===== src/rtl/seq_divider.sv =====
// Sequential restoring divider: one quotient bit per cycle, WIDTH+1 edges accept-to-result (1 edge for divide-by-zero).
// Result is held in DONE under unbounded out_ready backpressure; in_ready is high only in IDLE.
module seq_divider #(
  parameter int WIDTH = 32
) (
  input  logic             clk,
  input  logic             reset,
  input  logic             start,
  input  logic             sign,
  input  logic [WIDTH-1:0] dividend,
  input  logic [WIDTH-1:0] divider,
  input  logic             flush,
  output logic             in_ready,
  output logic             out_valid,
  input  logic             out_ready,
  output logic [WIDTH-1:0] quotient,
  output logic [WIDTH-1:0] remainder,
  output logic             div_by_zero
);

  localparam logic [1:0] IDLE = 2'd0;
  localparam logic [1:0] BUSY = 2'd1;
  localparam logic [1:0] DONE = 2'd2;

  localparam logic [WIDTH-1:0] CNT_INIT = WIDTH'(WIDTH);
  localparam logic [WIDTH-1:0] CNT_ONE  = WIDTH'(1);

  logic [1:0]       state_q, state_d;
  logic [WIDTH-1:0] cnt_q, cnt_d;
  logic [WIDTH-1:0] rem_q, rem_d;
  logic [WIDTH-1:0] quo_q, quo_d;
  logic [WIDTH-1:0] dvs_q, dvs_d;
  logic             neg_quo_q, neg_quo_d;
  logic             neg_rem_q, neg_rem_d;
  logic [WIDTH-1:0] quotient_q, quotient_d;
  logic [WIDTH-1:0] remainder_q, remainder_d;
  logic             dbz_q, dbz_d;

  logic             dividend_neg, divider_neg;
  logic [WIDTH-1:0] dividend_mag, divider_mag;
  logic [WIDTH:0]   rem_shift;
  logic             rem_ge;
  logic [WIDTH-1:0] rem_next, quo_next;

  // quo_q starts as the dividend magnitude; its MSB feeds the remainder while quotient bits enter at the LSB
  always_comb begin
    dividend_neg = sign && dividend[WIDTH-1];
    divider_neg  = sign && divider[WIDTH-1];
    dividend_mag = dividend_neg ? -dividend : dividend;
    divider_mag  = divider_neg ? -divider : divider;
    rem_shift    = {rem_q, quo_q[WIDTH-1]};
    rem_ge       = rem_shift >= {1'b0, dvs_q};
    rem_next     = rem_ge ? (rem_shift[WIDTH-1:0] - dvs_q) : rem_shift[WIDTH-1:0];
    quo_next     = {quo_q[WIDTH-2:0], rem_ge};
  end

  always_comb begin
    state_d     = state_q;
    cnt_d       = cnt_q;
    rem_d       = rem_q;
    quo_d       = quo_q;
    dvs_d       = dvs_q;
    neg_quo_d   = neg_quo_q;
    neg_rem_d   = neg_rem_q;
    quotient_d  = quotient_q;
    remainder_d = remainder_q;
    dbz_d       = dbz_q;
    case (state_q)
      IDLE: begin
        if (start) begin
          dvs_d     = divider_mag;
          quo_d     = dividend_mag;
          rem_d     = '0;
          neg_quo_d = dividend_neg ^ divider_neg;
          neg_rem_d = dividend_neg;
          if (divider == '0) begin
            state_d     = DONE;
            cnt_d       = '0;
            quotient_d  = '1;
            remainder_d = dividend;
            dbz_d       = 1'b1;
          end else begin
            state_d = BUSY;
            cnt_d   = CNT_INIT;
            dbz_d   = 1'b0;
          end
        end
      end
      BUSY: begin
        rem_d = rem_next;
        quo_d = quo_next;
        cnt_d = cnt_q - CNT_ONE;
        if (cnt_q == CNT_ONE) begin
          state_d     = DONE;
          quotient_d  = neg_quo_q ? -quo_next : quo_next;
          remainder_d = neg_rem_q ? -rem_next : rem_next;
        end
      end
      DONE: begin
        if (out_ready) state_d = IDLE;
      end
      default: state_d = IDLE;
    endcase
    // Abort wins over acceptance, completion and consumer handshake
    if (flush) begin
      state_d = IDLE;
      cnt_d   = '0;
      dbz_d   = 1'b0;
    end
  end

  always_ff @(posedge clk) begin
    if (reset) begin
      state_q     <= IDLE;
      cnt_q       <= '0;
      rem_q       <= '0;
      quo_q       <= '0;
      dvs_q       <= '0;
      neg_quo_q   <= 1'b0;
      neg_rem_q   <= 1'b0;
      quotient_q  <= '0;
      remainder_q <= '0;
      dbz_q       <= 1'b0;
    end else begin
      state_q     <= state_d;
      cnt_q       <= cnt_d;
      rem_q       <= rem_d;
      quo_q       <= quo_d;
      dvs_q       <= dvs_d;
      neg_quo_q   <= neg_quo_d;
      neg_rem_q   <= neg_rem_d;
      quotient_q  <= quotient_d;
      remainder_q <= remainder_d;
      dbz_q       <= dbz_d;
    end
  end

  assign in_ready    = (state_q == IDLE);
  assign out_valid   = (state_q == DONE);
  assign quotient    = quotient_q;
  assign remainder   = remainder_q;
  assign div_by_zero = dbz_q;

endmodule


===== config.mk =====
export PLATFORM = ihp-sg13g2
export DESIGN_NAME = seq_divider
export DESIGN_NICKNAME = d
export VERILOG_FILES = /design/src/rtl/seq_divider.sv
export SDC_FILE = /design/constraint.sdc
export NUM_CORES = 1
export LEC_CHECK = 0
export ABC_AREA = 1
export BUFFER_PORTS_ARGS = -buffer_cell sg13g2_buf_2
export CORE_MARGIN = 20
export CORE_UTILIZATION = 45
export DETAILED_ROUTE_END_ITERATION = 10
export PLACE_DENSITY_LB_ADDON = 0.1
export REMOVE_ABC_BUFFERS = 1
export SETUP_SLACK_MARGIN = 0.3
export SLEW_MARGIN = 20
export SYNTH_ARGS = -nofsm -noshare
export SYNTH_HDL_FRONTEND = slang
export SYNTH_SLANG_ARGS = --single-unit

===== constraint.sdc =====
create_clock -name clk -period 5.3 [get_ports clk]
set_clock_uncertainty 0.15 [all_clocks]
set_input_delay 0.265 -clock clk [delete_from_list [all_inputs] [get_ports clk]]
set_output_delay 0.265 -clock clk [all_outputs]
set_load 0.01 [all_outputs]

===== ihp-sg13g2_excerpts/config.mk =====
# Some lines of ihp-sg13g2/config.mk
# A value set with ?= is a default, which the design's own settings replace.
export DONT_USE_CELLS += \
sg13g2_lgcp_1 \
sg13g2_sighold \
sg13g2_slgcp_1 \
sg13g2_dfrbp_2
export MIN_ROUTING_LAYER    ?= Metal2
export MAX_ROUTING_LAYER    ?= Metal5

===== ihp-sg13g2_excerpts/tech.lef =====
# Some lines of ihp-sg13g2/lef/sg13g2_tech.lef
LAYER Metal2
  TYPE ROUTING ;
  DIRECTION VERTICAL ;
  PITCH 0.48 ;
  WIDTH 0.20 ;
END Metal2
LAYER Metal3
  TYPE ROUTING ;
  DIRECTION HORIZONTAL ;
  PITCH 0.42 ;
  WIDTH 0.20 ;
END Metal3
LAYER Metal4
  TYPE ROUTING ;
  DIRECTION VERTICAL ;
  PITCH 0.48 ;
  WIDTH 0.20 ;
END Metal4
LAYER Metal5
  TYPE ROUTING ;
  DIRECTION HORIZONTAL ;
  PITCH 0.42 ;
  WIDTH 0.20 ;
END Metal5
# Some lines of ihp-sg13g2/lef/sg13g2_stdcell.lef
SITE CoreSite
  CLASS CORE ;
  SIZE 0.48 BY 3.78 ;
END CoreSite

===== ihp-sg13g2_excerpts/setRC.tcl =====
# Some lines of ihp-sg13g2/setRC.tcl
# Resistance in kohm and capacitance in pF, per um of wire. Final timing uses extracted values instead.
set_layer_rc -layer Metal2 -resistance 2.53519E-03 -capacitance 1.69121E-04
set_layer_rc -layer Metal3 -resistance 1.54329E-03 -capacitance 1.82832E-04
set_layer_rc -layer Metal4 -resistance 6.31424E-04 -capacitance 1.66454E-04
set_layer_rc -layer Metal5 -resistance 6.84051E-04 -capacitance 8.57431E-05
set_wire_rc -signal -resistance 2.07259E-03 -capacitance 1.73072E-04
set_wire_rc -clock -resistance 2.48603E-03 -capacitance 1.44812E-04

===== ihp-sg13g2_excerpts/cells.lib =====
/* Excerpt of the cell library that the flow read, with its values unchanged. It holds, for a
   selection of cell families, the type with the most instances after synthesis (run 1). Some cells
   of the worst setup path after layout (run 1) are included. Delay tables are given for some arcs
   of that path. The other tables are samples, cut to their first index points. Everything else is
   left out. */
/* ihp-sg13g2/lib/sg13g2_stdcell_typ_1p20V_25C.lib */
library (sg13g2_stdcell_typ_1p20V_25C) {
  delay_model : table_lookup;
  capacitive_load_unit (1,pf);
  leakage_power_unit : "1pW";
  time_unit : "1ns";
  voltage_unit : "1V";
  nom_temperature : 25;
  nom_voltage : 1.2;
  operating_conditions (sg13g2_stdcell_typ_1p20V_25C) {
    process : 1;
    temperature : 25;
    voltage : 1.2;
  }
  lu_table_template (TIMING_DELAY_7x7ds1) {
    variable_1 : input_net_transition;
    variable_2 : total_output_net_capacitance;
  }
  power_lut_template (passive_POWER_7x1ds1) {
    variable_1 : input_transition_time;
  }
  cell (sg13g2_a21oi_1) {
    area : 9.072;
    cell_leakage_power : 114.477;
    pin (Y) {
      direction : "output";
      function : "!((A1*A2)+B1)";
    }
    pin (A1) {
      direction : "input";
      capacitance : 0.00301392;
    }
    pin (A2) {
      direction : "input";
      capacitance : 0.00304949;
    }
    pin (B1) {
      direction : "input";
      capacitance : 0.00287829;
    }
  }
  cell (sg13g2_a21oi_2) {
    area : 14.5152;
    pin (Y) {
      direction : "output";
      function : "!((A1*A2)+B1)";
      timing () {
        related_pin : "A1";
        timing_sense : negative_unate;
        timing_type : combinational;
        cell_rise (TIMING_DELAY_7x7ds1) {
          index_1 ("0.0186, 0.0966, 0.174, 0.3294, 0.6408, 1.263, 2.5074");
          index_2 ("0.001, 0.0468, 0.078, 0.1296, 0.216, 0.36, 0.6");
          values ( \
            "0.0426892, 0.17852, 0.269002, 0.418546, 0.668609, 1.08553, 1.78121", \
            "0.0672979, 0.210893, 0.301835, 0.45173, 0.702437, 1.11971, 1.81559", \
            "0.0802396, 0.238021, 0.330107, 0.480263, 0.7311, 1.14825, 1.84389", \
            "0.0951889, 0.285704, 0.384, 0.537452, 0.789222, 1.20678, 1.90207", \
            "0.110399, 0.361723, 0.476112, 0.64425, 0.905577, 1.32634, 2.02224", \
            "0.124845, 0.46811, 0.612654, 0.813549, 1.10723, 1.55231, 2.25791", \
            "0.1438, 0.608124, 0.804323, 1.06648, 1.4228, 1.93615, 2.69882" \
          );
        }
      }
    }
    pin (A1) {
      direction : "input";
      capacitance : 0.00581304;
    }
    pin (A2) {
      direction : "input";
      capacitance : 0.00608028;
    }
    pin (B1) {
      direction : "input";
      capacitance : 0.00564011;
    }
  }
  cell (sg13g2_dfrbpq_1) {
    area : 48.9888;
    cell_leakage_power : 510.516;
    pin (Q) {
      direction : "output";
      function : "IQ";
      timing () {
        related_pin : "CLK";
        timing_sense : non_unate;
        timing_type : rising_edge;
        cell_rise (TIMING_DELAY_7x7ds1) {
          index_1 ("0.0186, 0.0966, 0.174, 0.3294, 0.6408, 1.263, 2.5074");
          index_2 ("0.001, 0.0234, 0.039, 0.0648, 0.108, 0.18, 0.3");
          values ( \
            "0.156312, 0.221556, 0.264872, 0.336742, 0.456284, 0.655461, 0.98727", \
            "0.193883, 0.259702, 0.303134, 0.374646, 0.494267, 0.693571, 1.02603", \
            "0.219552, 0.28525, 0.328671, 0.400172, 0.519756, 0.718981, 1.05283", \
            "0.258003, 0.323679, 0.367198, 0.438686, 0.558207, 0.75734, 1.0894", \
            "0.313349, 0.378983, 0.422406, 0.494019, 0.613563, 0.812697, 1.14462", \
            "0.389671, 0.455303, 0.498808, 0.570266, 0.689911, 0.889149, 1.22102", \
            "0.492522, 0.55849, 0.601935, 0.673454, 0.793027, 0.992345, 1.32417" \
          );
        }
      }
    }
    pin (CLK) {
      direction : "input";
      capacitance : 0.00276968;
      internal_power () {
        rise_power (passive_POWER_7x1ds1) {
          index_1 ("0.0186, 0.0966");
          values ( \
            "0.0110468, 0.0106605" \
          );
        }
      }
    }
    pin (D) {
      direction : "input";
      capacitance : 0.00141962;
    }
    pin (RESET_B) {
      direction : "input";
      capacitance : 0.00508666;
    }
    ff (IQ,IQN) {
      clear : "RESET_B'";
      clocked_on : "CLK";
      next_state : "D";
    }
  }
  cell (sg13g2_nand2_1) {
    area : 7.2576;
    cell_leakage_power : 81.2456;
    pin (Y) {
      direction : "output";
      function : "!(A*B)";
    }
    pin (A) {
      direction : "input";
      capacitance : 0.00288593;
    }
    pin (B) {
      direction : "input";
      capacitance : 0.00297812;
    }
  }
  cell (sg13g2_nor2_1) {
    area : 7.2576;
    cell_leakage_power : 82.9235;
    pin (Y) {
      direction : "output";
      function : "!(A+B)";
    }
    pin (A) {
      direction : "input";
      capacitance : 0.00304068;
    }
    pin (B) {
      direction : "input";
      capacitance : 0.00291906;
    }
  }
  cell (sg13g2_o21ai_1) {
    area : 9.072;
    pin (Y) {
      direction : "output";
      function : "!((A1+A2)*B1)";
      timing () {
        related_pin : "A2";
        timing_sense : negative_unate;
        timing_type : combinational;
        cell_rise (TIMING_DELAY_7x7ds1) {
          index_1 ("0.0186, 0.0966, 0.174, 0.3294, 0.6408, 1.263, 2.5074");
          index_2 ("0.001, 0.0234, 0.039, 0.0648, 0.108, 0.18, 0.3");
          values ( \
            "0.0584838, 0.216364, 0.323736, 0.501108, 0.797254, 1.29094, 2.11355", \
            "0.0878974, 0.251992, 0.359716, 0.537206, 0.834034, 1.32767, 2.1505", \
            "0.108542, 0.286795, 0.394957, 0.572486, 0.869307, 1.3633, 2.186", \
            "0.138326, 0.351492, 0.466028, 0.646014, 0.942668, 1.43697, 2.25916", \
            "0.182284, 0.454787, 0.590403, 0.787454, 1.09313, 1.58775, 2.4096", \
            "0.246029, 0.602823, 0.773941, 1.01491, 1.36082, 1.8818, 2.7062", \
            "0.341258, 0.812032, 1.03885, 1.34698, 1.78162, 2.39048, 3.28783" \
          );
        }
      }
    }
    pin (A1) {
      direction : "input";
      capacitance : 0.00337155;
    }
    pin (A2) {
      direction : "input";
      capacitance : 0.0033406;
    }
    pin (B1) {
      direction : "input";
      capacitance : 0.00320963;
    }
  }
}

# Cells and area after synthesis (run 1), for the excerpt's cell types
[synth_cells_by_type] cell="nand2_1" n=294 total_area_um2=2133.7
[synth_cells_by_type] cell="a21oi_1" n=253 total_area_um2=2295.2
[synth_cells_by_type] cell="nor2_1" n=208 total_area_um2=1509.6
[synth_cells_by_type] cell="dfrbpq_1" n=197 total_area_um2=9650.8
[synth_cells_by_type] cell="o21ai_1" n=146 total_area_um2=1324.5
[synth_cells_by_type] cell="a21oi_2" n=2 total_area_um2=29.0
[synth_cells_by_type] cell="other types (32)" n=833 total_area_um2=8371.0
[synth_cells_by_type] cell="all cells" n=1933 total_area_um2=25313.9

# Slew, load and delay along the final worst setup path (run 1)
# With extracted wires. A load is pins plus wire; the timer also models wire resistance, so a delay can differ from the table's value at that load.
[layout_launch] kind="register to register" launch_clock_arrival_ns=0.3716
[layout_path_arcs] cell="dfrbpq_1" arc="CLK->Q" edge_in_out="rise->rise" input_wire_delay_ns=0.0000 input_slew_ns=0.0343 load_pF=0.0200 cell_delay_ns=0.2194 t_out_ns=0.5910
[layout_path_arcs] cell="inv_4" arc="A->Y" edge_in_out="rise->fall" input_wire_delay_ns=0.0001 input_slew_ns=0.0887 load_pF=0.0104 cell_delay_ns=0.0388 t_out_ns=0.6299
[layout_path_arcs] cell="nor2_2" arc="B->Y" edge_in_out="fall->rise" input_wire_delay_ns=0.0000 input_slew_ns=0.0254 load_pF=0.0119 cell_delay_ns=0.0667 t_out_ns=0.6966
[layout_path_arcs] cell="o21ai_1" arc="A1->Y" edge_in_out="rise->fall" input_wire_delay_ns=0.0001 input_slew_ns=0.0668 load_pF=0.0142 cell_delay_ns=0.1219 t_out_ns=0.8187
[layout_path_arcs] cell="nand2_2" arc="A->Y" edge_in_out="fall->rise" input_wire_delay_ns=0.0002 input_slew_ns=0.1012 load_pF=0.0067 cell_delay_ns=0.0510 t_out_ns=0.8699
[layout_path_arcs] cell="nand2_2" arc="A->Y" edge_in_out="rise->fall" input_wire_delay_ns=0.0001 input_slew_ns=0.0418 load_pF=0.0130 cell_delay_ns=0.0619 t_out_ns=0.9318
[layout_path_arcs] cell="nand2_2" arc="A->Y" edge_in_out="fall->rise" input_wire_delay_ns=0.0001 input_slew_ns=0.0522 load_pF=0.0098 cell_delay_ns=0.0432 t_out_ns=0.9752
[layout_path_arcs] cell="nand2_2" arc="A->Y" edge_in_out="rise->fall" input_wire_delay_ns=0.0001 input_slew_ns=0.0418 load_pF=0.0095 cell_delay_ns=0.0539 t_out_ns=1.0291
[layout_path_arcs] cell="nand3_1" arc="A->Y" edge_in_out="fall->rise" input_wire_delay_ns=0.0001 input_slew_ns=0.0429 load_pF=0.0126 cell_delay_ns=0.0689 t_out_ns=1.0982
[layout_path_arcs] cell="nand2_2" arc="A->Y" edge_in_out="rise->fall" input_wire_delay_ns=0.0002 input_slew_ns=0.0781 load_pF=0.0094 cell_delay_ns=0.0650 t_out_ns=1.1633
[layout_path_arcs] cell="nand3_1" arc="A->Y" edge_in_out="fall->rise" input_wire_delay_ns=0.0001 input_slew_ns=0.0485 load_pF=0.0086 cell_delay_ns=0.0588 t_out_ns=1.2222
[layout_path_arcs] cell="nand2_2" arc="A->Y" edge_in_out="rise->fall" input_wire_delay_ns=0.0001 input_slew_ns=0.0565 load_pF=0.0118 cell_delay_ns=0.0640 t_out_ns=1.2864
[layout_path_arcs] cell="[... 22 more ...]"
[layout_path_arcs] cell="nor2_2" arc="B->Y" edge_in_out="fall->rise" input_wire_delay_ns=0.0002 input_slew_ns=0.1375 load_pF=0.0100 cell_delay_ns=0.0939 t_out_ns=2.8036
[layout_path_arcs] cell="nand2_2" arc="A->Y" edge_in_out="rise->fall" input_wire_delay_ns=0.0001 input_slew_ns=0.0758 load_pF=0.0102 cell_delay_ns=0.0662 t_out_ns=2.8699
[layout_path_arcs] cell="nor2_2" arc="B->Y" edge_in_out="fall->rise" input_wire_delay_ns=0.0001 input_slew_ns=0.0501 load_pF=0.0215 cell_delay_ns=0.1064 t_out_ns=2.9764
[layout_path_arcs] cell="nand3_1" arc="A->Y" edge_in_out="rise->fall" input_wire_delay_ns=0.0004 input_slew_ns=0.1066 load_pF=0.0186 cell_delay_ns=0.1895 t_out_ns=3.1663
[layout_path_arcs] cell="nor3_2" arc="C->Y" edge_in_out="fall->rise" input_wire_delay_ns=0.0003 input_slew_ns=0.1792 load_pF=0.0221 cell_delay_ns=0.1908 t_out_ns=3.3574
[layout_path_arcs] cell="nand4_1" arc="A->Y" edge_in_out="rise->fall" input_wire_delay_ns=0.0005 input_slew_ns=0.1837 load_pF=0.0119 cell_delay_ns=0.2023 t_out_ns=3.5603
[layout_path_arcs] cell="o21ai_1" arc="A2->Y" edge_in_out="fall->rise" input_wire_delay_ns=0.0002 input_slew_ns=0.1782 load_pF=0.0192 cell_delay_ns=0.2546 t_out_ns=3.8150
[layout_path_arcs] cell="nand4_1" arc="A->Y" edge_in_out="rise->fall" input_wire_delay_ns=0.0002 input_slew_ns=0.2302 load_pF=0.0170 cell_delay_ns=0.2633 t_out_ns=4.0785
[layout_path_arcs] cell="o21ai_1" arc="A2->Y" edge_in_out="fall->rise" input_wire_delay_ns=0.0001 input_slew_ns=0.2379 load_pF=0.0086 cell_delay_ns=0.1860 t_out_ns=4.2647
[layout_path_arcs] cell="nand2b_1" arc="A_N->Y" edge_in_out="rise->rise" input_wire_delay_ns=0.0001 input_slew_ns=0.1451 load_pF=0.0039 cell_delay_ns=0.1072 t_out_ns=4.3720
[layout_path_arcs] cell="nand3_1" arc="A->Y" edge_in_out="rise->fall" input_wire_delay_ns=0.0000 input_slew_ns=0.0365 load_pF=0.0100 cell_delay_ns=0.1057 t_out_ns=4.4778
[layout_path_arcs] cell="a21oi_2" arc="A1->Y" edge_in_out="fall->rise" input_wire_delay_ns=0.0001 input_slew_ns=0.1108 load_pF=0.0034 cell_delay_ns=0.0775 t_out_ns=4.5554
[layout_path_end] arrival_time_ns=4.5554 required_time_ns=5.4007 setup_slack_ns=0.8453

==> results.yml, run 1 <==
outcome:
  status: "finished with violations"
  violations: "max-fanout violations"
sta:
  fmax_ghz: 0.2245
  slew_violations: 0
  min_period_ns: 4.455
  finalHoldViolCount: 0
  drv_fanout: 1
  tns_ns: 0
  tightest_slew_ns: 0.3830
  relSlewSlack: 0.8473
  period_share: 0.8405
  setup_violations: 0
  rsz0062_at_grt: "false"
cells_and_area:
  drive_gt1_frac: 0.1205
  fin_nets: 2424
  post_layout_nonfiller_instances: 2357
  n_fill_cell: 3345
  areaGrowthSynthToFinish_pct: 16.38
  antenna_cells: 0
  fin_area_um2: 29460
detailed_routing:
  wl_metal3_um: 23940
  drt_iter0_markers: 735
  vias: 13260
  wl_metal2_um: 31480
  drc_errors: 0
  routed_wl_um: 57440
  wl_metal4_um: 2016
  wl_per_cell_um: 24.37
  first_pass_iters: 5
  viasPerCell: 5.625
  antenna_left: 0
worst_setup_path:
  r2r_end: "quotient[28]"
  path_depth: 45
  r2r-start: "dvs_q[0]"
  critPathTopFamily: "simple AND/OR/NAND/NOR gates"
  cp_common_cell: "nand2_2"
  cp_num_buf_inv: 1
  critPathKind: "register to register"
  required_ns: 5.40
  startpoint_type: "register"
  critical_path.max_fanout: 8
  slowest_stage: "nand4_1"
  cp-end-kind: "register"
  reg2reg_slack_ns: 0.85
  arrival_ns: 4.56
  r2r_cells: 45
  slowest_delay_ns: 0.26
global_routing:
  grt_max_degree: 17
  grt_pass1_wl_um: 88900
  grt_overflow_total: 0
  antenna_found_initial: 0
  grt_pass1_vias: 13450
  grt_usage: 0.09789
yosys:
  synth-seq-cells: 197
  synth.largest_area_cell: "dfrbpq_1"
  synth.cell_area_um2: 25310
  ys_seq_area_frac: 0.3812
  synth.top_cell.area_share: 0.3812
  ys.flop_type: "dfrbpq_1"
  synth_cells: 1933
  yosysWarnings: 1
  synth.area.top_cells: "dfrbpq_1 (38%), a21oi_1 (9.1%), nand2_1 (8.4%), nor2_1 (6.0%), o21ai_1 (5.2%)"
  synth_area_per_cell_um2: 13.10
  ys_types: 38
floorplan:
  nWellTaps: 0
  die_x_um: 277.2
  die_y_um: 277.2
  rows: 62
  boundaryPins: 137
  coreArea_um2: 55460
  die_area_um2: 76830
  initial_utilization: 0.4565
clocking:
  htree_levels: 5
  numCtsBuffers: 49
  clk_pin_slew_ns: 0.03
  cts_tree: "done"
  cts_sinks: 197
  insertion_delay_ns: 0.39
  root_buffer: "buf_8"
  clock_path_buffers: 3
min_path:
  min_to: "quo_q[23]"
  hold_class: "input port to register"
  min_path_cells: 4
  min-delay-start: "dividend[23]"
power_and_ir_drop:
  ir_drop_uv: 5304
  p_leak_nw: 1745
  p_total_mw: 4.008
  cellPowerDensity_nw_per_um2: 136.0
placed_design:
  dp.cells: 2254
  portBuffers: 136
  place_area_um2: 27120
  hpwl_um: 46340
  gp_congestion: 0.5116
flow_run:
  max-cap-violations: 0
repair_timing:
item / 4_1_cts / 5_1_grt
gates resized for setup: 0 / 3
endpoints found under the hold margin: 48 / 3
setup endpoints to repair: 0 / 36
hold buffers: 44 / 3
setup buffers: 0 / 2
synthesized netlist by cell type (all sizes together), types with 6 or more instances:
master / number
xnor2: 61
xor2: 18
nor2: 230
nand3b: 13
buf: 144
nand4: 14
and2: 12
nor2b: 48
a21oi: 255
nand3: 118
and3: 10
nand2b: 38
a21o: 21
o21ai: 146
inv: 204
a22oi: 16
dfrbpq: 197
nand2: 328
nor4: 6
a221oi: 20
nor3: 31
flip-flops by register name, indices dropped and copies added, names as in the netlist:
signal	count
rem_q	32
quotient	32
neg_quo_q	1
quo_q	32
div_by_zero	1
cnt_q	32
neg_rem_q	1
state_q	2
dvs_q	32
remainder	32
cells in the final DEF, fill, tap and decap left out, drive strengths merged, types with 12 or more instances in the layout:
master / instances
dfrbpq: 197
tiehi: 197
dlygate4sd3: 47
a21o: 21
nand4: 14
o21ai: 146
nor2b: 48
nand3b: 13
nand2b: 38
buf: 320
a221oi: 20
inv: 209
nor3: 31
nand3: 118
and2: 12
a22oi: 16
a21oi: 255
xor2: 18
nor2: 230
xnor2: 61
nand2: 328
worst max path at each step:
stage / from / end / slack [ns]
2_1_floorplan: state_q[0] / remainder[1] / 0.56
3_3_place_gp: divider[0] / quotient[3] / 0.67
3_5_place_dp: divider[0] / quotient[14] / 0.61
4_1_cts: divider[2] / quotient[14] / 0.67
5_1_grt: divider[2] / remainder[1] / 0.33
6_report: dvs_q[0] / quotient[28] / 0.85
through the flow:
stage | setup slack, ns | hold slack [ns] | util
4_1_cts | 0.6741 | 0.003009 | 0.5295
3_5_place_dp | 0.6114 | 0.1463 | 0.4889
3_3_place_gp | 0.6702 | 0.1433 | 0.4889
6_report | 0.8453 | 0.02437 | 0.5312
5_1_grt | 0.3348 | 0.005957 | 0.5312
2_1_floorplan | 0.5575 | 0.1265 | -
cell type report:
cell class              instances  area (um^2)  area share
inverters                     204         1205     0.04089
repair buffers                318         3003      0.1019
clock inverters                 5        27.22   0.0009238
multi-input cells            1387        12640      0.4291
flip-flops and latches        197         9651      0.3276
tie cells                     197         1430     0.04853
clock buffers                  49         1504     0.05106
report_power, final:
group          internal [mW]  total [mW]  switching [mW]
registers               2.10        2.14          0.0391
clock network          0.901        1.40           0.495
logic                  0.181       0.470           0.289
tightest hold or removal path, delay by kind of cell:
family | cells | cell delay, ns
buffers and inverters | 1 | 0.07
AO/OA/AOI/OAI | 1 | 0.07
AND/OR/NAND/NOR | 2 | 0.11
cells by family (layout without fill, tap and decap cells):
kind of cell / after synthesis / after routing / synth area share
other: 1 / 197 / 0.0002867
flip-flops: 197 / 197 / 0.3812
XOR/XNOR: 79 / 79 / 0.04530
AO/OA/AOI/OAI: 458 / 458 / 0.1730
buffers and inverters: 348 / 576 / 0.1196
AND/OR/NAND/NOR: 850 / 850 / 0.2806
layer usage:
layer | global-route usage | vias to the layer above | share of wire
Metal1 | - | 7087 | -
Metal2 | 0.2494 | 5886 | 0.55
Metal3 | 0.1492 | 285 | 0.42
Metal4 | 0.003864 | 0 | 0.035
Metal5 | 0 | - | 0
No activity file was read; power rests on OpenSTA's default activity.
==> run 2: changes to the inputs <==
--- a/config.mk
+++ b/config.mk
@@ -5,7 +5,7 @@
 export SDC_FILE = /design/constraint.sdc
 export NUM_CORES = 1
 export LEC_CHECK = 0
-export ABC_AREA = 1
+export ABC_AREA = 0
 export BUFFER_PORTS_ARGS = -buffer_cell sg13g2_buf_2
 export CORE_MARGIN = 20
 export CORE_UTILIZATION = 45
==> constraint.sdc (replaced) <==
create_clock -name clk -period 3.8 [get_ports clk]
set_clock_uncertainty 0.15 [all_clocks]
set_input_delay 0.19 -clock clk [delete_from_list [all_inputs] [get_ports clk]]
set_output_delay 0.19 -clock clk [all_outputs]
set_load 0.01 [all_outputs]
==> run 2 against run 1 <==
  * The run still ends with max-fanout violations unresolved
  * Die area is 11% higher
  * Highest routed layer is now Metal5
  * Setup slack worse by 0.45 ns
  * Critical path depth decreased by 18
  * Hold slack better by 0.011 ns
  * Fmax increased by 31%
  * Register-to-register slack got worse by 0.45 ns
  * Count of clock-buffer cells in the layout did not move
  * Critical path type unchanged
  * First-iteration DRC count increased by 10%
  * Cell area rose by 14%
==> results.yml, run 2 <==
worst_setup_path:
  r2r-start: "dvs_q[1]"
  crit_start: "dvs_q[1]"
  critical_path.max_fanout: 7
  r2r_end: "remainder[13]"
  startpoint_type: "register"
  arrival_ns: 3.51
  critPathKind: "register to register"
  r2r_cells: 27
  cp-end-kind: "register"
  reg2reg_slack_ns: 0.40
  required_ns: 3.91
  crit_end: "remainder[13]"
sta:
  tns_ns: 0
  holdWs_ns: 0.03519
  finalWorstSetupSlack_ns: 0.3999
  period_share: 0.8948
  setup_violations: 0
  tightest_slew_ns: 0.5374
  relSlewSlack: 0.7857
  slew_violations: 0
  min_period_ns: 3.400
  drv_fanout: 1
  rsz0062_at_grt: "true"
  fmax_ghz: 0.2941
  finalHoldViolCount: 0
yosys:
  synth.area.top_cells: "dfrbpq_1 (34%), nor2_1 (7.0%), o21ai_1 (6.1%), a21oi_1 (5.6%), nand2_1 (5.5%)"
  synth-seq-cells: 197
  yosysWarnings: 1
  yosysMostFrequentCell: "nor2_1"
  synth_area_per_cell_um2: 13.22
  synth.top_cell.area_share: 0.3382
  synth_cells: 2159
  ys_seq_area_frac: 0.3382
  ys_types: 43
  synth.largest_area_cell: "dfrbpq_1"
  synth_commonest_cells: "nor2_1 (274), nand2_1 (216), dfrbpq_1 (197), o21ai_1 (191), buf_1 (190)"
  ys.flop_type: "dfrbpq_1"
  synth.cell_area_um2: 28540
cells_and_area:
  final_cell_mix: "nor2_1 (272), buf_1 (238), nand2_1 (215), tiehi (197), o21ai_1 (191)"
  final_common_cell: "nor2_1"
  final_core_util: 0.5432
  fin_nets: 2681
  areaGrowthSynthToFinish_pct: 17.63
  n_fill_cell: 3677
  drive_gt1_frac: 0.1236
  antenna_cells: 0
power_and_ir_drop:
  p_leak_nw: 1909
  ir_drop_uv: 4033
  cellPowerDensity_nw_per_um2: 167.5
  p_total_mw: 5.624
detailed_routing:
  first_pass_iters: 5
  antenna_left: 0
  vias: 15650
  drc_errors: 0
  drt_iter0_markers: 811
  routed_wl_um: 67490
  wl_per_cell_um: 25.82
  viasPerCell: 5.988
flow_run:
  max-cap-violations: 0
placed_design:
  pre_cts_ws_ns: 0.1811
  hpwl_um: 52490
  gp_congestion: 0.5289
  portBuffers: 136
min_path:
  hold_class: "input port to register"
  min_path_cells: 3
clocking:
  root_buffer: "buf_8"
  numCtsBuffers: 49
  insertion_delay_ns: 0.39
  cts_sinks: 197
  clock_path_buffers: 3
  htree_levels: 5
  cts_tree: "done"
  clk_pin_slew_ns: 0.03
floorplan:
  die_x_um: 291.8
  nWellTaps: 0
  coreArea_um2: 61800
  initial_utilization: 0.4617
  rows: 65
  die_y_um: 291.8
  die_area_um2: 85160
  boundaryPins: 137
global_routing:
  antenna_found_initial: 0
  grt_usage: 0.1018
  grt_pass1_wl_um: 103400
  grt_overflow_total: 0
  grt_max_degree: 17
  grt_pass1_vias: 15400
outcome:
  violations: "max-fanout violations"
  status: "finished with violations"
run 2: cell count changes after synthesis, moves of 71 or more:
cell | before | now
inv_1 | 179 | 69
nand3_1 | 118 | 47
nand2_1 | 294 | 216
buf_1 | 94 | 190
nor3_1 | 23 | 114
a21oi_1 | 253 | 175
run 2: repair_timing:
action	in CTS	in global routing
endpoints found under the hold margin	91	0
gates resized for setup	4	82
setup endpoints to repair	2	69
pin swaps	1	51
cloned	0	0
setup buffers	0	57
hold buffers	76	0
run 2: cell type report:
cell class                      count  area, um^2  share of cell area
Clock buffer                       49        1504             0.04481
Inverter                           71       393.7             0.01173
Tie cell                          197        1430             0.04259
Multi-Input combinational cell   1608       15900              0.4736
Clock inverter                      5       27.22           0.0008108
Timing Repair Buffer              487        4619              0.1376
Sequential cell                   197        9694              0.2888
run 2: metrics by stage:
step	instances	cell area (um^2)
after floorplan	2073	27120
after global placement	2427	29970
after detailed placement	2427	29970
after CTS	2557	32780
after global routing	2614	33570
final	2614	33570
run 2: logic make-up (layout without fill, tap and decap cells):
group / Yosys count / count (layout) / synth area share
AOI/OAI and AO/OA: 459 / 459 / 0.1579
xor gates and xnor gates: 171 / 171 / 0.08699
buffers and inverters: 353 / 612 / 0.1131
DFF: 197 / 197 / 0.3382
muxes: 5 / 5 / 0.003179
other: 1 / 197 / 0.0002544
and+or+nand+nor: 973 / 973 / 0.3003
run 2: report_power, final:
group	internal [mW]	switching [mW]	total [mW]
sequential	2.89	0.0575	2.95
clock	1.26	0.686	1.94
combinational	0.312	0.418	0.730
total	4.46	1.16	5.62
run 2: worst max-delay path, cell delays in order (launching register included):
cell and delay [ns]:
dfrbpq_1 0.18, nand2b_2 0.12, a221oi_1 0.15, buf_2 0.14, or2_2 0.11, buf_8 0.08, and4_1 0.16, nor2_2 0.06
a221oi_1 0.24, mux2_1 0.17, nand4_1 0.16, buf_1 0.11, buf_1 0.07, buf_1 0.07, buf_1 0.06, buf_1 0.06
buf_1 0.07, buf_1 0.07, buf_1 0.06, buf_1 0.06, buf_1 0.08, buf_2 0.09, or2_2 0.14, o21ai_1 0.12
xor2_1 0.23, o21ai_1 0.15, nor2_1 0.08, nor3_1 0.04
run 2: per-layer routing:
layer / vias to the layer above / global-route usage / wire [um]
Metal3: 415 / 0.1590 / 28800
Metal5: - / 0 / 68
Metal1: 8074 / - / -
Metal2: 7159 / 0.2581 / 36310
Metal4: 4 / 0.0007084 / 2304
run 2: how the worst min path moves through the flow:
stage,from,end,slack (ns)
2_1_floorplan,reset,dvs_q[0],0.09
3_3_place_gp,quotient[0],quotient[0],0.14
3_5_place_dp,quotient[6],quotient[6],0.15
4_1_cts,flush,state_q[1],0.004
5_1_grt,flush,state_q[1],0.03
6_report,flush,state_q[1],0.04
==> run 3: changes to the inputs <==
--- a/config.mk
+++ b/config.mk
@@ -8,7 +8,7 @@
 export ABC_AREA = 0
 export BUFFER_PORTS_ARGS = -buffer_cell sg13g2_buf_2
 export CORE_MARGIN = 20
-export CORE_UTILIZATION = 45
+export CORE_UTILIZATION = 42
 export DETAILED_ROUTE_END_ITERATION = 10
 export PLACE_DENSITY_LB_ADDON = 0.1
 export REMOVE_ABC_BUFFERS = 1
==> run 3 against run 2 <==
  * The flow still finishes with violations (max-fanout violations)
  * Global-route usage down 0.69 points
  * Sequential share of layout area shrank 0.33 points
  * Routed wire length barely moved
  * Via count is 0.42% lower
  * Critical path depth grew 9
  * Critical endpoint is now dvs_q[12]
==> results.yml, run 3 (synthesis gave the netlist of run 2 again) <==
global_routing:
  grt_max_degree: 17
  grt_overflow_total: 0
  grt_pass1_wl_um: 101600
  antenna_found_initial: 0
  grt_pass1_vias: 15190
  grt_usage: 0.09491
outcome:
  status: "finished with violations"
  violations: "max-fanout violations"
worst_setup_path:
  slowest_stage: "dlygate4sd3_1"
  slowest_delay_ns: 0.38
  required_ns: 3.91
  cp_common_cell: "buf_1"
  arrival_ns: 3.65
  startpoint_type: "input port"
  critPathKind: "input port to register"
  cp-end-kind: "register"
  critical_path.max_fanout: 4
cells_and_area:
  final_common_cell: "buf_1"
  final_cell_mix: "buf_1 (288), nor2_1 (272), nand2_1 (215), tiehi (197), o21ai_1 (191)"
  fin_nets: 2729
  n_fill_cell: 4034
  final_core_util: 0.5071
  antenna_cells: 0
  areaGrowthSynthToFinish_pct: 18.84
  drive_gt1_frac: 0.1161
  post_layout_nonfiller_instances: 2662
floorplan:
  boundaryPins: 137
  rows: 68
  nWellTaps: 0
  initial_utilization: 0.4267
  die_y_um: 300.7
  die_area_um2: 90390
  die_x_um: 300.7
  coreArea_um2: 66870
sta:
  finalWorstSetupSlack_ns: 0.2507
  setup_violations: 0
  tightest_slew_ns: 0.6608
  period_share: 0.9340
  min_period_ns: 3.549
  slew_violations: 0
  fmax_ghz: 0.2817
  tns_ns: 0
  drv_fanout: 1
  rsz0062_at_grt: "true"
  finalHoldViolCount: 0
  relSlewSlack: 0.7365
clocking:
  root_buffer: "buf_8"
  clock_path_buffers: 3
  clk_pin_slew_ns: 0.03
  insertion_delay_ns: 0.39
  htree_levels: 5
  cts_tree: "done"
  numCtsBuffers: 49
  cts_sinks: 197
detailed_routing:
  first_pass_iters: 5
  drc_errors: 0
  viasPerCell: 5.855
  wl_metal4_um: 2513
  drt_iter0_markers: 797
  vias: 15590
  antenna_left: 0
  wl_metal2_um: 36870
  routed_wl_um: 67530
  wl_metal3_um: 28140
  wl_per_cell_um: 25.37
power_and_ir_drop:
  power.internal_mw: 4.458
  ir_drop_uv: 11960
  p_leak_nw: 2218
  cellPowerDensity_nw_per_um2: 165.6
  power.switching_mw: 1.155
  p_clk_frac: 0.347
  pwr-share-comb: 0.128
  switching_share: 0.2056
  p_total_mw: 5.615
  p_seq_frac: 0.525
placed_design:
  hpwl_um: 52520
  pre_cts_ws_ns: 0.007778
  dp.cells: 2437
  gp_congestion: 0.5176
  portBuffers: 136
min_path:
  hold_class: "input port to register"
flow_run:
  max-cap-violations: 0
## run 3: metal layers
metal | part of all wire | global-route usage | vias to the layer above
Metal5 | 0.000030 | 0 | -
Metal4 | 0.037 | 0 | 2
Metal1 | - | - | 8165
Metal2 | 0.55 | 0.2437 | 7064
Metal3 | 0.42 | 0.1459 | 356
## run 3: final timing paths
kind	slack, ns	cells after the start	startpoint	to
worst min-delay path	0.03	5	dividend[31]	remainder[31]
worst max register to register	0.39	19	dvs_q[29]	remainder[30]
worst min register to register	0.15	2	remainder[22]	remainder[22]
worst max-delay path	0.25	36	divider[4]	dvs_q[12]
## run 3: final cells by class
cell class | count | area, um^2 | area share
tie | 197 | 1430 | 0.04216
multi-input combinational | 1608 | 15840 | 0.4672
sequential | 197 | 9683 | 0.2856
timing repair buffer | 535 | 5026 | 0.1482
inverter | 71 | 397.4 | 0.01172
clock inverter | 5 | 27.22 | 0.0008026
clock buffer | 49 | 1504 | 0.04436
## run 3: what timing repair did
action / in CTS / in global routing
resized for setup: 3 / 64
hold buffers: 77 / 0
setup endpoints to repair: 3 / 63
setup buffers: 4 / 91
endpoints found under the hold margin: 97 / 0
pin swaps: 3 / 51
## run 3: stage by stage
stage	hold WS, ns	cell area (um^2)
after floorplan	0.09272	27120
after CTS	0.003991	32970
after global placement	0.1401	30130
final	0.03444	33910
after detailed placement	0.1419	30130
after global routing	0.01072	33910
## run 3: power groups by stage
stage               Combinational (mW)  Clock, mW  Sequential (mW)
floorplan                        0.417          0             2.96
CTS                              0.695       1.97             2.95
detailed placement               0.637          0             2.97
finish                           0.721       1.95             2.95
global placement                 0.630          0             2.97
global route                     0.801       2.06             2.95
## run 3: worst max-delay path: cells and delay by family
kind            cells  cell delay [ns]
buf+inv            29             2.59
xor+xnor            1             0.11
simple gates        5             0.64
compound gates      1             0.10
